`src/rtl/adder_pkg.sv`:
```
// rtl/adder_pkg.sv - shared constants for the CLA adder datapath and its result FIFO
// Purpose: adder width, signed saturation limits and result-entry bit layout.
// Ports: none (package).
package adder_pkg;

    localparam int ADD_WIDTH = 32;

    localparam logic [ADD_WIDTH-1:0] SAT_POS_MAX = 32'h7FFF_FFFF;
    localparam logic [ADD_WIDTH-1:0] SAT_NEG_MIN = 32'h8000_0000;

    // Entry layout: {overflow, cout, sum}
    localparam int COUT_BIT = ADD_WIDTH;
    localparam int OVF_BIT  = ADD_WIDTH + 1;

endpackage

```
`src/rtl/sync_fifo.sv`:
```
// rtl/sync_fifo.sv - generic synchronous FIFO with flush and masked read data
// Purpose: DEPTH-entry FIFO, no fall-through, flush has priority over push/pop.
// Ports:
//   clk_i, rst_ni       clock, asynchronous active-low reset
//   push_i, pop_i       requests; ignored when full / empty respectively
//   flush_i             synchronous clear of pointers and count
//   wdata_i             entry written on push
//   rdata_o             head entry, forced to 0 when empty
//   count_o             occupancy, full_o / empty_o decoded from it
module sync_fifo #(
    parameter int WIDTH = 34,
    parameter int DEPTH = 4
) (
    input  logic                     clk_i,
    input  logic                     rst_ni,
    input  logic                     push_i,
    input  logic                     pop_i,
    input  logic                     flush_i,
    input  logic [WIDTH-1:0]         wdata_i,
    output logic [WIDTH-1:0]         rdata_o,
    output logic [$clog2(DEPTH):0]   count_o,
    output logic                     full_o,
    output logic                     empty_o
);

    localparam int PW = $clog2(DEPTH);
    localparam int CW = PW + 1;

    logic [WIDTH-1:0] mem_q [DEPTH];
    logic [PW-1:0]    wr_ptr_q, wr_ptr_d;
    logic [PW-1:0]    rd_ptr_q, rd_ptr_d;
    logic [CW-1:0]    count_q, count_d;
    logic             do_push, do_pop;

    assign full_o  = (count_q == CW'(DEPTH));
    assign empty_o = (count_q == '0);

    // A full FIFO refuses pushes even when a pop happens the same cycle.
    assign do_push = push_i & ~full_o & ~flush_i;
    assign do_pop  = pop_i & ~empty_o & ~flush_i;

    always_comb begin
        wr_ptr_d = wr_ptr_q;
        rd_ptr_d = rd_ptr_q;
        count_d  = count_q;
        if (flush_i) begin
            wr_ptr_d = '0;
            rd_ptr_d = '0;
            count_d  = '0;
        end else begin
            // Power-of-two depth lets the pointers wrap by natural overflow.
            if (do_push) wr_ptr_d = wr_ptr_q + 1'b1;
            if (do_pop)  rd_ptr_d = rd_ptr_q + 1'b1;
            case ({do_push, do_pop})
                2'b10:   count_d = count_q + 1'b1;
                2'b01:   count_d = count_q - 1'b1;
                default: count_d = count_q;
            endcase
        end
    end

    always_ff @(posedge clk_i or negedge rst_ni) begin
        if (!rst_ni) begin
            wr_ptr_q <= '0;
            rd_ptr_q <= '0;
            count_q  <= '0;
        end else begin
            wr_ptr_q <= wr_ptr_d;
            rd_ptr_q <= rd_ptr_d;
            count_q  <= count_d;
        end
    end

    // Storage needs no reset: nothing is visible until count says so.
    always_ff @(posedge clk_i) begin
        if (do_push) mem_q[wr_ptr_q] <= wdata_i;
    end

    assign rdata_o = empty_o ? '0 : mem_q[rd_ptr_q];
    assign count_o = count_q;

endmodule

```
`src/rtl/adder_result_fifo.sv`:
```
// rtl/adder_result_fifo.sv - buffers CLA adder results behind a valid/ready handshake
// Purpose: queues {overflow, cout, S} per accepted result and keeps a saturating
//   count of overflowed results. Optional macro ADDER_RESULT_SATURATE_EN clamps
//   the stored sum to the signed limit on overflow.
// Ports:
//   Clk, Rst_n                       clock, asynchronous active-low reset
//   in_valid/in_ready, S/cout/overflow   upstream result handshake and payload
//   flush                            synchronous clear of queued entries
//   out_valid/out_ready              downstream handshake
//   out_sum/out_cout/out_ovf         head entry, 0 when empty
//   count                            occupancy
//   ovf_count                        saturating count of accepted overflow results
module adder_result_fifo
    import adder_pkg::*;
#(
    parameter int WIDTH = ADD_WIDTH,
    parameter int DEPTH = 4,
    parameter int CNT_W = 16
) (
    input  logic                     Clk,
    input  logic                     Rst_n,
    input  logic                     in_valid,
    output logic                     in_ready,
    input  logic [WIDTH-1:0]         S,
    input  logic                     cout,
    input  logic                     overflow,
    input  logic                     flush,
    output logic                     out_valid,
    input  logic                     out_ready,
    output logic [WIDTH-1:0]         out_sum,
    output logic                     out_cout,
    output logic                     out_ovf,
    output logic [$clog2(DEPTH):0]   count,
    output logic [CNT_W-1:0]         ovf_count
);

    localparam int ENTRY_W  = WIDTH + 2;
    localparam int COUT_POS = WIDTH + (COUT_BIT - ADD_WIDTH);
    localparam int OVF_POS  = WIDTH + (OVF_BIT - ADD_WIDTH);

    logic               push, pop;
    logic               full, empty;
    logic [WIDTH-1:0]   sum_store;
    logic [ENTRY_W-1:0] wdata, rdata;
    logic [CNT_W-1:0]   ovf_count_q, ovf_count_d;

    // Handshakes depend only on the registered count.
    assign in_ready  = ~full;
    assign out_valid = ~empty;
    assign push      = in_valid & in_ready;
    assign pop       = out_valid & out_ready;

`ifdef ADDER_RESULT_SATURATE_EN
    localparam logic [WIDTH-1:0] SAT_POS = {1'b0, {(WIDTH-1){1'b1}}};
    localparam logic [WIDTH-1:0] SAT_NEG = {1'b1, {(WIDTH-1){1'b0}}};

    // A set sign bit on overflow means two positives wrapped negative.
    assign sum_store = overflow ? (S[WIDTH-1] ? SAT_POS : SAT_NEG) : S;
`else
    assign sum_store = S;
`endif

    always_comb begin
        wdata               = '0;
        wdata[WIDTH-1:0]    = sum_store;
        wdata[COUT_POS]     = cout;
        wdata[OVF_POS]      = overflow;
    end

    sync_fifo #(
        .WIDTH (ENTRY_W),
        .DEPTH (DEPTH)
    ) u_fifo (
        .clk_i   (Clk),
        .rst_ni  (Rst_n),
        .push_i  (push),
        .pop_i   (pop),
        .flush_i (flush),
        .wdata_i (wdata),
        .rdata_o (rdata),
        .count_o (count),
        .full_o  (full),
        .empty_o (empty)
    );

    assign out_sum  = rdata[WIDTH-1:0];
    assign out_cout = rdata[COUT_POS];
    assign out_ovf  = rdata[OVF_POS];

    // A push dropped by flush must not be counted.
    always_comb begin
        ovf_count_d = ovf_count_q;
        if (push && !flush && overflow && !(&ovf_count_q))
            ovf_count_d = ovf_count_q + CNT_W'(1);
    end

    always_ff @(posedge Clk or negedge Rst_n) begin
        if (!Rst_n) ovf_count_q <= '0;
        else        ovf_count_q <= ovf_count_d;
    end

    assign ovf_count = ovf_count_q;

endmodule

```
`config.mk`:
```
export PLATFORM = ihp-sg13g2
export DESIGN_NAME = adder_result_fifo
export DESIGN_NICKNAME = d
export VERILOG_FILES = /design/src/rtl/adder_pkg.sv /design/src/rtl/sync_fifo.sv /design/src/rtl/adder_result_fifo.sv
export SDC_FILE = /design/constraint.sdc
export NUM_CORES = 1
export LEC_CHECK = 0
export ABC_AREA = 1
export BUFFER_PORTS_ARGS = -buffer_cell sg13g2_buf_2
export CORE_MARGIN = 25
export CORE_UTILIZATION = 45
export CTS_BUF_LIST = sg13g2_buf_8
export CTS_CLUSTER_SIZE = 6
export DETAILED_ROUTE_END_ITERATION = 10
export PLACE_DENSITY = 0.66
export SLEW_MARGIN = 20
export SYNTH_ARGS = -nofsm -noshare
export SYNTH_HDL_FRONTEND = slang
export SYNTH_SLANG_ARGS = --single-unit
```
`constraint.sdc`:
```
create_clock -name Clk -period 2.45 [get_ports Clk]
set_input_delay 0.49 -clock Clk [delete_from_list [all_inputs] [get_ports Clk]]
set_output_delay 0.49 -clock Clk [all_outputs]
set_load 0.01 [all_outputs]
```
==> run_results.csv, run 1 <==
group,metric,value,unit
status,status,"finished, violations left",
status,violations,"fanout limit",
detailed_routing,drt_wl_total,25.9,mm
sta,fin_crit_sh,0.841,
yosys,avgSynthCellArea,15.4,um^2
setup_path,end_kind,"output port",
run,drv_cap,0,
sta,skew,0.00461,ns
sta,hold_viol_final,0,
layout,layout-drive-gt1-share,0.144,
global_route,grt_pass1_wl,41.6,mm
layout,mostFrequentLayoutCells,"180 x o21ai_1, 159 x dfrbpq_1, 157 x nand2_1",
yosys,ys_seq_area_frac,0.559,
sta,fin_crit,2.06,ns
clock_tree,cts.hold.buffers_added,0,
clock_tree,insertion_delay,0.31,ns
place,portBuffers,93,
yosys,synth_area,13900,um^2
detailed_routing,drt-wirelength-per-cell,21.3,um
floorplan,tap_cells,0,
clock_tree,postCtsSetupBuffers,0,
yosys,ys_seq_elements,159,
global_route,overflow,0,
sta,timing.hold.ws,0.284,ns
detailed_routing,drc,0,
floorplan,fp.dieW,226,um
global_route,grt_pass1_vias,6763,
detailed_routing,drtIter0Drc,230,
setup_path,required,1.96,ns
detailed_routing,ant_nets,0,
global_route,grt_usage,0.0688,
sta,fmax,485,MHz
sta,rsz0062_at_grt,"no",
power,power_per_cell_area,539,nW/um^2
place,dpl.hpwl,19.7,mm
clock_tree,htreeDepth,5,
layout,layout_commonest_cell,"o21ai_1",
setup_path,crit_path_max_fanout,8,
power,ir_drop,0.00800,V
power,power,9.26,mW
floorplan,rows,46,
layout,fillCellCount,1730,
sta,slew_violations,0,
clock_tree,cts_sinks,159,
floorplan,dieArea,51100,um^2
sta,tightest_slew,0.326,ns
yosys,syn-instance-count,903,
sta,relSlewSlack,0.870,
detailed_routing,via_per_inst,5.26,
clock_tree,clk_pin_slew,0.03,ns
clock_tree,cts_tree,"built",
setup_path,crit_path_start_kind,"register",
floorplan,io_pins,94,
layout,nets,1255,
layout,regArea,7790,um^2
setup_path,cp_data_arrival_time,1.57,ns
layout,area_growth,23.2,%
place,place_congestion,0.516,
clock_tree,cts_root_buffer,"buf_8",
yosys,yosys_warnings,1,
floorplan,die_h,226,um
floorplan,core,30500,um^2
sta,finalSetupViolations,0,
yosys,ys_types,21,
power,leakage,916,nW
floorplan,initial_core_util,0.458,
sta,drv_fanout,1,
layout,antenna_cells,0,
detailed_routing,dr.pass1.iters,4,
global_route,antenna_found_initial,0,
hold_path,hold_class,"register to register",
detailed_routing,vias,6395,
setup_path,crit_type,"register to output port",
sta,tns,0,ns
layout,multi_input_area,5180,um^2
clock_tree,clk_path_buf_depth,3,
clock_tree,cts.repair.resized,0,
global_route,grt_max_degree,17,
clock_tree,numCtsBuffers,49,
metrics by stage:
stage | std cells | instance area [um^2] | util | setup slack, ns
after detailed placement | 1165 | 16000 | 0.526 | 0.460
after global placement | 1165 | 16000 | 0.526 | 0.556
after global routing | 1215 | 17200 | 0.564 | 0.214
after floorplan | 1038 | 14900 | - | 0.819
after CTS | 1215 | 17200 | 0.564 | 0.337
final | 1215 | 17200 | 0.564 | 0.389
worst paths after layout:
check / slack, ns / end / depth (start not counted) / from
worst max-delay path: 0.39 / out_sum[16] / 7 / u_fifo.count_o[0]
worst min-delay path: 0.28 / u_fifo.rd_ptr_q[1] / 2 / u_fifo.rd_ptr_q[1]
worst max register to register: 0.45 / ovf_count[3] / 11 / ovf_count[0]
worst min register to register: 0.28 / u_fifo.rd_ptr_q[1] / 2 / u_fifo.rd_ptr_q[1]
max in group asynchronous: 1.59 / u_fifo.wr_ptr_q[0] / 3 / Rst_n
min in group asynchronous: 0.37 / ovf_count[6] / 1 / Rst_n
critical path: stages (launching register included):
cell and delay, ns:
dfrbpq_1 0.21, nor2_1 0.12, nand2_1 0.11, inv_1 0.23, buf_2 0.23, buf_1 0.19, a21oi_1 0.07, buf_2 0.10
flip-flops by register name, summed over array words and instances (netlist names):
register and count:
u_fifo.mem_q 136, u_fifo.wr_ptr_q 2, ovf_count 16, u_fifo.rd_ptr_q 2
u_fifo.count_o 3
synth_stat cells:
cell type,n,area (um^2)
o21ai_1,180,1630
dfrbpq_1,159,7790
nand2_1,157,1140
inv_1,91,495
a21oi_1,76,689
nand2b_1,69,626
buf_1,58,421
nand3_1,54,490
nand2_2,22,240
nor2_1,10,72.6
xnor2_1,6,87.1
nor2b_1,4,36.3
nor3_1,3,27.2
nor3_2,3,49.0
xor2_1,3,43.5
buf_4,2,29.0
nor2_2,2,21.8
buf_8,1,23.6
nand3b_1,1,12.7
nand4_1,1,10.9
tiehi,1,7.26
power by group:
part	total [mW]	switching, mW	internal [mW]
Sequential	5.03	0.294	4.74
Combinational	1.98	1.13	0.851
Clock	2.24	0.779	1.46
Total	9.26	2.20	7.05
cell type report:
cell class,count,share of cell area
tie,136,0.0575
inverter,91,0.0288
clock buffer,49,0.0673
multi-input combinational,591,0.302
clock inverter,1,0.000317
timing repair buffer,188,0.0911
sequential,159,0.454
cells by family after synthesis:
| logic type | count (synthesis) | synth area share |
|---|---|---|
| simple gates | 326 | 0.195 |
| compound gates | 256 | 0.167 |
| flops | 159 | 0.559 |
| buf+inv | 152 | 0.0695 |
| xor+xnor | 9 | 0.00937 |
| other cells | 1 | 0.000520 |
per-layer routing:
layer / vias up / track usage / routed length (um)
Metal1: 3558 / - / -
Metal2: 2771 / 0.164 / 13600
Metal3: 66 / 0.116 / 12000
Metal4: 0 / 0 / 299
Metal5: - / 0 / 0
No activity file was read; power rests on OpenSTA's default activity.
==> run 2, diff against run 1 <==
PLACE_DENSITY = 0.68   (was 0.66)
clock period = 1.78 ns   (was 2.45 ns; I/O delays follow)
==> run_results.csv, run 2 (synthesis results as in run 1) <==
group,metric,value,unit
detailed_routing,drtIter0Drc,229,
setup_path,r2r-start,"ovf_count[2]",
setup_path,crit_chain,"inv_1 -> nor3_2 -> buf_1 -> buf_1 -> buf_1 -> buf_1 -> buf_1 -> buf_1 -> buf_1 -> buf_1 -> buf_1 -> buf_1 -> buf_1 -> buf_1 -> xor2_1 -> nand3_1 -> nand2_2",
floorplan,core,30500,um^2
sta,hold_viol_final,0,
power,p_seq_frac,0.539,
detailed_routing,dr.pass1.iters,4,
detailed_routing,drt-wirelength-per-cell,21.4,um
setup_path,end_kind,"register",
layout,top_register,"u_fifo.mem_q",
power,power_switching,3.07,mW
detailed_routing,drt_wl_total,26.5,mm
global_route,grt_max_degree,17,
sta,fin_crit,1.68,ns
sta,drv_fanout,1,
sta,tightest_slew,0.236,ns
floorplan,initial_core_util,0.458,
clock_tree,cts_sinks,159,
power,leakage,902,nW
power,p_int,9.79,mW
place,portBuffers,93,
sta,finalSetupViolations,0,
sta,slew_violations,0,
layout,nets,1278,
power,p_clk_frac,0.241,
sta,tns,0,ns
clock_tree,clk_pin_slew,0.03,ns
clock_tree,htreeDepth,5,
setup_path,crit_path_max_fanout,4,
setup_path,cp_data_arrival_time,1.87,ns
layout,layout-drive-gt1-share,0.160,
sta,relSlewSlack,0.906,
place,place_congestion,0.527,
setup_path,path_depth,17,
floorplan,tap_cells,0,
setup_path,slowest_delay,0.23,ns
place,dpl.hpwl,20.0,mm
hold_path,min_path_cells,2,
detailed_routing,vias,6417,
detailed_routing,drc,0,
layout,area_growth,25.2,%
floorplan,io_pins,94,
setup_path,ff2ff_path_depth,17,
global_route,grt_pass1_vias,6621,
setup_path,crit_top_cell,"buf_1",
layout,largest_register_ffs,136,
sta,fmax,594,MHz
global_route,overflow,0,
clock_tree,numCtsBuffers,49,
detailed_routing,via_per_inst,5.18,
sta,fin_crit_sh,0.946,
hold_path,hold_class,"input pin to register",
setup_path,rrSetupSlack,0.1,ns
detailed_routing,ant_nets,0,
global_route,grt_usage,0.0684,
power,pwr-share-comb,0.219,
setup_path,cp-startpoint,"ovf_count[2]",
clock_tree,cts.hold.buffers_added,0,
sta,skew,0.00711,ns
global_route,antenna_found_initial,0,
setup_path,crit_path_start_kind,"register",
layout,utilization,0.573,
hold_path,min_delay_worst_endpoint,"u_fifo.rd_ptr_q[1]",
status,violations,"fanout limit",
global_route,grt_pass1_wl,41.2,mm
clock_tree,cts_root_buffer,"buf_8",
floorplan,fp.dieW,226,um
layout,antenna_cells,0,
run,drv_cap,0,
detailed_routing,metal4_length,262,um
detailed_routing,wl_metal2,13.9,mm
power,power_per_cell_area,737,nW/um^2
clock_tree,clk_path_buf_depth,3,
place,place_ws,0.103,ns
floorplan,dieArea,51100,um^2
power,ir_drop,0.0371,V
clock_tree,cts_tree,"built",
floorplan,rows,46,
detailed_routing,wl_metal3,12.4,mm
power,swShare,0.239,
clock_tree,insertion_delay,0.31,ns
status,status,"finished, violations left",
sta,finalWorstSetupSlack,0.0965,ns
setup_path,path_delay_family,"buffers and inverters",
setup_path,required,1.96,ns
setup_path,r2r-end,"ovf_count[4]",
setup_path,critPathSlowestCell,"dfrbpq_1",
floorplan,die_h,226,um
setup_path,crit_type,"register to register",
layout,mostFrequentLayoutCells,"180 x o21ai_1, 157 x dfrbpq_1, 156 x nand2_1",
layout,layout_commonest_cell,"o21ai_1",
setup_path,path_buf_inv,13,
hold_path,holdCritStartpoint,"flush",
[run 2: how the worst max path moves through the flow]
stage	slack, ns	endpoint
after floorplan	0.15	ovf_count[4]
after global placement	0.17	ovf_count[8]
after detailed placement	0.10	ovf_count[1]
after CTS	0.0005	out_sum[10]
after global routing	-0.05	ovf_count[4]
final	0.1	ovf_count[4]
[run 2: power groups by stage]
| stage | logic [mW] | registers, mW | clock network, mW |
|---|---|---|---|
| 6_report | 2.82 | 6.94 | 3.10 |
| 5_1_grt | 3.22 | 7.03 | 3.31 |
| 4_1_cts | 2.85 | 6.94 | 3.14 |
| 3_5_place_dp | 2.83 | 6.97 | 0 |
| 3_3_place_gp | 2.77 | 6.95 | 0 |
| 2_1_floorplan | 1.75 | 6.86 | 0 |
[run 2: repair_timing]
action / CTS / global route
endpoints found under the setup margin: 17 / 31
pin swaps: 0 / 3
gates cloned: 0 / 0
hold endpoints to repair: 0 / 0
gates resized for setup: 5 / 15
setup buffers: 0 / 14
[run 2: area by class of cell]
cell class,instances,area (um^2)
tie cells,136,987
clock inverters,1,5.44
clock buffers,49,1160
repair buffers,211,1820
multi-input cells,591,5190
flip-flops and latches,159,7790
inverters,91,501
fillers,1721,13000
[run 2: per-layer routing]
layer   track usage  share of wire  vias to the layer above
Metal1            -              -                     3593
Metal2        0.160           0.52                     2768
Metal3        0.118           0.47                       56
Metal4            0         0.0099                        0
Metal5            0              0                        -
[run 2: through the flow]
step	instances	hold WS [ns]	area, um^2	power, mW
after global placement	1173	0.275	16100	9.72
final	1238	0.217	17500	12.9
after CTS	1224	0.193	17300	12.9
after floorplan	1038	0.264	14900	8.61
after global routing	1238	0.195	17500	13.6
after detailed placement	1174	0.278	16100	9.80
==> run 3, diff against run 2 <==
CELL_PAD_IN_SITES_DETAIL_PLACEMENT = 2   (was unset)
CELL_PAD_IN_SITES_GLOBAL_PLACEMENT = 2   (was unset)
CORE_UTILIZATION = 35   (was 45)
CTS_BUF_LIST = sg13g2_buf_8 sg13g2_buf_16   (was sg13g2_buf_8)
PLACE_DENSITY = unset   (was 0.68)
PLACE_DENSITY_LB_ADDON = 0.1   (was unset)
SYNTH_HIERARCHICAL = 1   (was unset)
==> run_results.csv, run 3 <==
group,metric,value,unit
status,status,"finished, violations left",
status,violations,"fanout limit",
layout,area_growth,24.2,%
clock_tree,cts.hold.buffers_added,0,
yosys,avgSynthCellArea,15.8,um^2
layout,antenna_cells,0,
sta,fin_crit_sh,0.923,
setup_path,end_kind,"output port",
power,power_per_cell_area,831,nW/um^2
floorplan,rows,53,
clock_tree,cts_root_buffer,"buf_8",
yosys,synth_area_leaders,"dfrbpq_1 54%, o21ai_1 11%, nand2_1 8.4%",
detailed_routing,vias,6562,
sta,fin_crit,1.64,ns
clock_tree,clk_pin_slew,0.03,ns
floorplan,dieArea,63700,um^2
clock_tree,insertion_delay,0.37,ns
layout,nets,1275,
yosys,synth_area,14300,um^2
place,place_congestion,0.483,
layout,top_register,"u_fifo/mem_q",
yosys,yosys_warnings,4,
sta,timing.hold.ws,0.189,ns
yosys,ys_types,27,
power,power_switching,3.63,mW
power,ir_drop,0.0186,V
setup_path,path_buf_inv,5,
setup_path,crit_top_cell,"buf_2",
global_route,antenna_found_initial,0,
floorplan,fp.dieW,252,um
setup_path,crit_type,"register to output port",
sta,hold_viol_final,0,
sta,skew,0.00429,ns
setup_path,cp_data_arrival_time,1.29,ns
place,dp_cells,1184,
sta,relSlewSlack,0.905,
floorplan,core,40400,um^2
yosys,synth_common_cells,"175 x o21ai_1, 166 x nand2_1, 159 x dfrbpq_1, 89 x inv_1, 75 x a21oi_1",
global_route,grt_usage,0.0651,
layout,largest_register_ffs,136,
setup_path,path_delay_family,"buffers and inverters",
yosys,yosysMostFrequentCell,"o21ai_1",
yosys,ys_seq_elements,159,
clock_tree,clk_path_buf_depth,3,
place,dpl.hpwl,23.8,mm
detailed_routing,drc,0,
power,p_seq_frac,0.510,
sta,tns,0,ns
power,p_clk_frac,0.262,
setup_path,crit_path_max_fanout,8,
yosys,ys_seq_area_frac,0.543,
layout,layout_commonest_cell,"o21ai_1",
yosys,synth_top_flop_cell,"dfrbpq_1",
detailed_routing,via_per_inst,5.31,
setup_path,slowest_delay,0.21,ns
clock_tree,cts_sinks,159,
sta,slew_violations,0,
place,portBuffers,93,
global_route,grt_pass1_wl,49.3,mm
sta,tightest_slew,0.239,ns
power,swShare,0.245,
layout,stdcell_count,1235,
setup_path,crit_path_start_kind,"register",
global_route,grt_pass1_vias,7390,
run,drv_cap,0,
power,leakage,1480,nW
detailed_routing,drt-wirelength-per-cell,25.4,um
layout,mostFrequentLayoutCells,"175 x o21ai_1, 166 x nand2_1, 159 x dfrbpq_1",
layout,layout-drive-gt1-share,0.164,
floorplan,die_h,252,um
floorplan,tap_cells,0,
floorplan,io_pins,94,
detailed_routing,ant_nets,0,
setup_path,required,1.42,ns
clock_tree,cts_tree,"built",
global_route,grt_max_degree,17,
detailed_routing,drt_wl_total,31.4,mm
detailed_routing,dr.pass1.iters,4,
global_route,overflow,0,
detailed_routing,drtIter0Drc,258,
yosys,yosysTopAreaCellShare,0.543,
setup_path,crit_chain,"inv_4 -> buf_8 -> buf_2 -> buf_1 -> nand2b_1 -> nand3_1 -> a21oi_1 -> buf_2",
floorplan,initial_core_util,0.355,
power,p_int,11.2,mW
hold_path,hold_class,"input pin to register",
clock_tree,htreeDepth,5,
sta,drv_fanout,1,
setup_path,critPathSlowestCell,"dfrbpq_1",
sta,finalSetupViolations,0,
clock_tree,numCtsBuffers,49,
sta,fmax,609,MHz
layout,fillCellCount,2714,
yosys,syn-instance-count,910,
power,pwr-share-comb,0.228,
yosys,synth_top_cell_by_area,"dfrbpq_1",
==> run 3: cell type report <==
cell class	instances	area (um^2)	area share
Multi-Input combinational cell	597	5230	0.294
Timing Repair Buffer	202	1800	0.101
Tie cell	136	987	0.0554
Inverter	91	508	0.0285
Clock inverter	1	5.44	0.000305
Clock buffer	49	1500	0.0844
Sequential cell	159	7790	0.437
==> run 3: what timing repair did <==
| action | CTS | global route |
|---|---|---|
| gates resized for setup | 4 | 17 |
| setup endpoints to repair | 17 | 39 |
| setup buffers | 0 | 1 |
| endpoints found under the hold margin | 0 | 0 |
==> run 3: path summary, 6_finish.rpt <==
kind,from,endpoint,slack (ns),cells after the start
max reg2reg,ovf_count[0],ovf_count[9],0.15,12
max in group asynchronous,Rst_n,ovf_count[3],1.25,2
min reg2reg,u_fifo/mem_q[0][15],u_fifo/mem_q[0][15],0.28,2
min,flush,u_fifo/rd_ptr_q[1],0.19,2
max,u_fifo/rd_ptr_q[0],out_sum[1],0.14,8
min in group asynchronous,Rst_n,ovf_count[12],0.22,1
==> run 3: layer usage <==
layer / GRT usage / wire (um) / vias up
Metal3: 0.105 / 13900 / 16
Metal5: 0 / 0 / -
Metal2: 0.161 / 17400 / 2944
Metal4: 0 / 133 / 0
Metal1: - / - / 3602
==> run 3: cells by family (layout without fill, tap and decap cells) <==
family	Yosys count	after routing	synth area share
and+or+nand+nor	337	337	0.196
AOI/OAI and AO/OA	250	250	0.158
DFF	159	159	0.543
buffers and inverters	153	343	0.0918
xor gates and xnor gates	9	9	0.00911
other	1	136	0.000506
muxes	1	1	0.00126
==> run 3: power by group through the flow <==
stage	registers [mW]	logic, mW	clock network, mW
2_1_floorplan	7.44	2.17	0
3_3_place_gp	7.57	3.29	0
3_5_place_dp	7.61	3.39	0
4_1_cts	7.58	3.45	3.95
5_1_grt	7.69	3.89	4.12
6_report	7.56	3.38	3.88
==> run 3: metrics by stage <==
step                cell area, um^2  worst slack [ns]  total power [mW]  utilization
global route                  17800          -0.00849              15.7        0.441
global placement              16200             0.169              10.9        0.402
CTS                           17800           0.00223              15.0        0.440
finish                        17800             0.138              14.8        0.441
floorplan                     15300             0.128              9.61            -
detailed placement            16200            0.0785              11.0        0.402
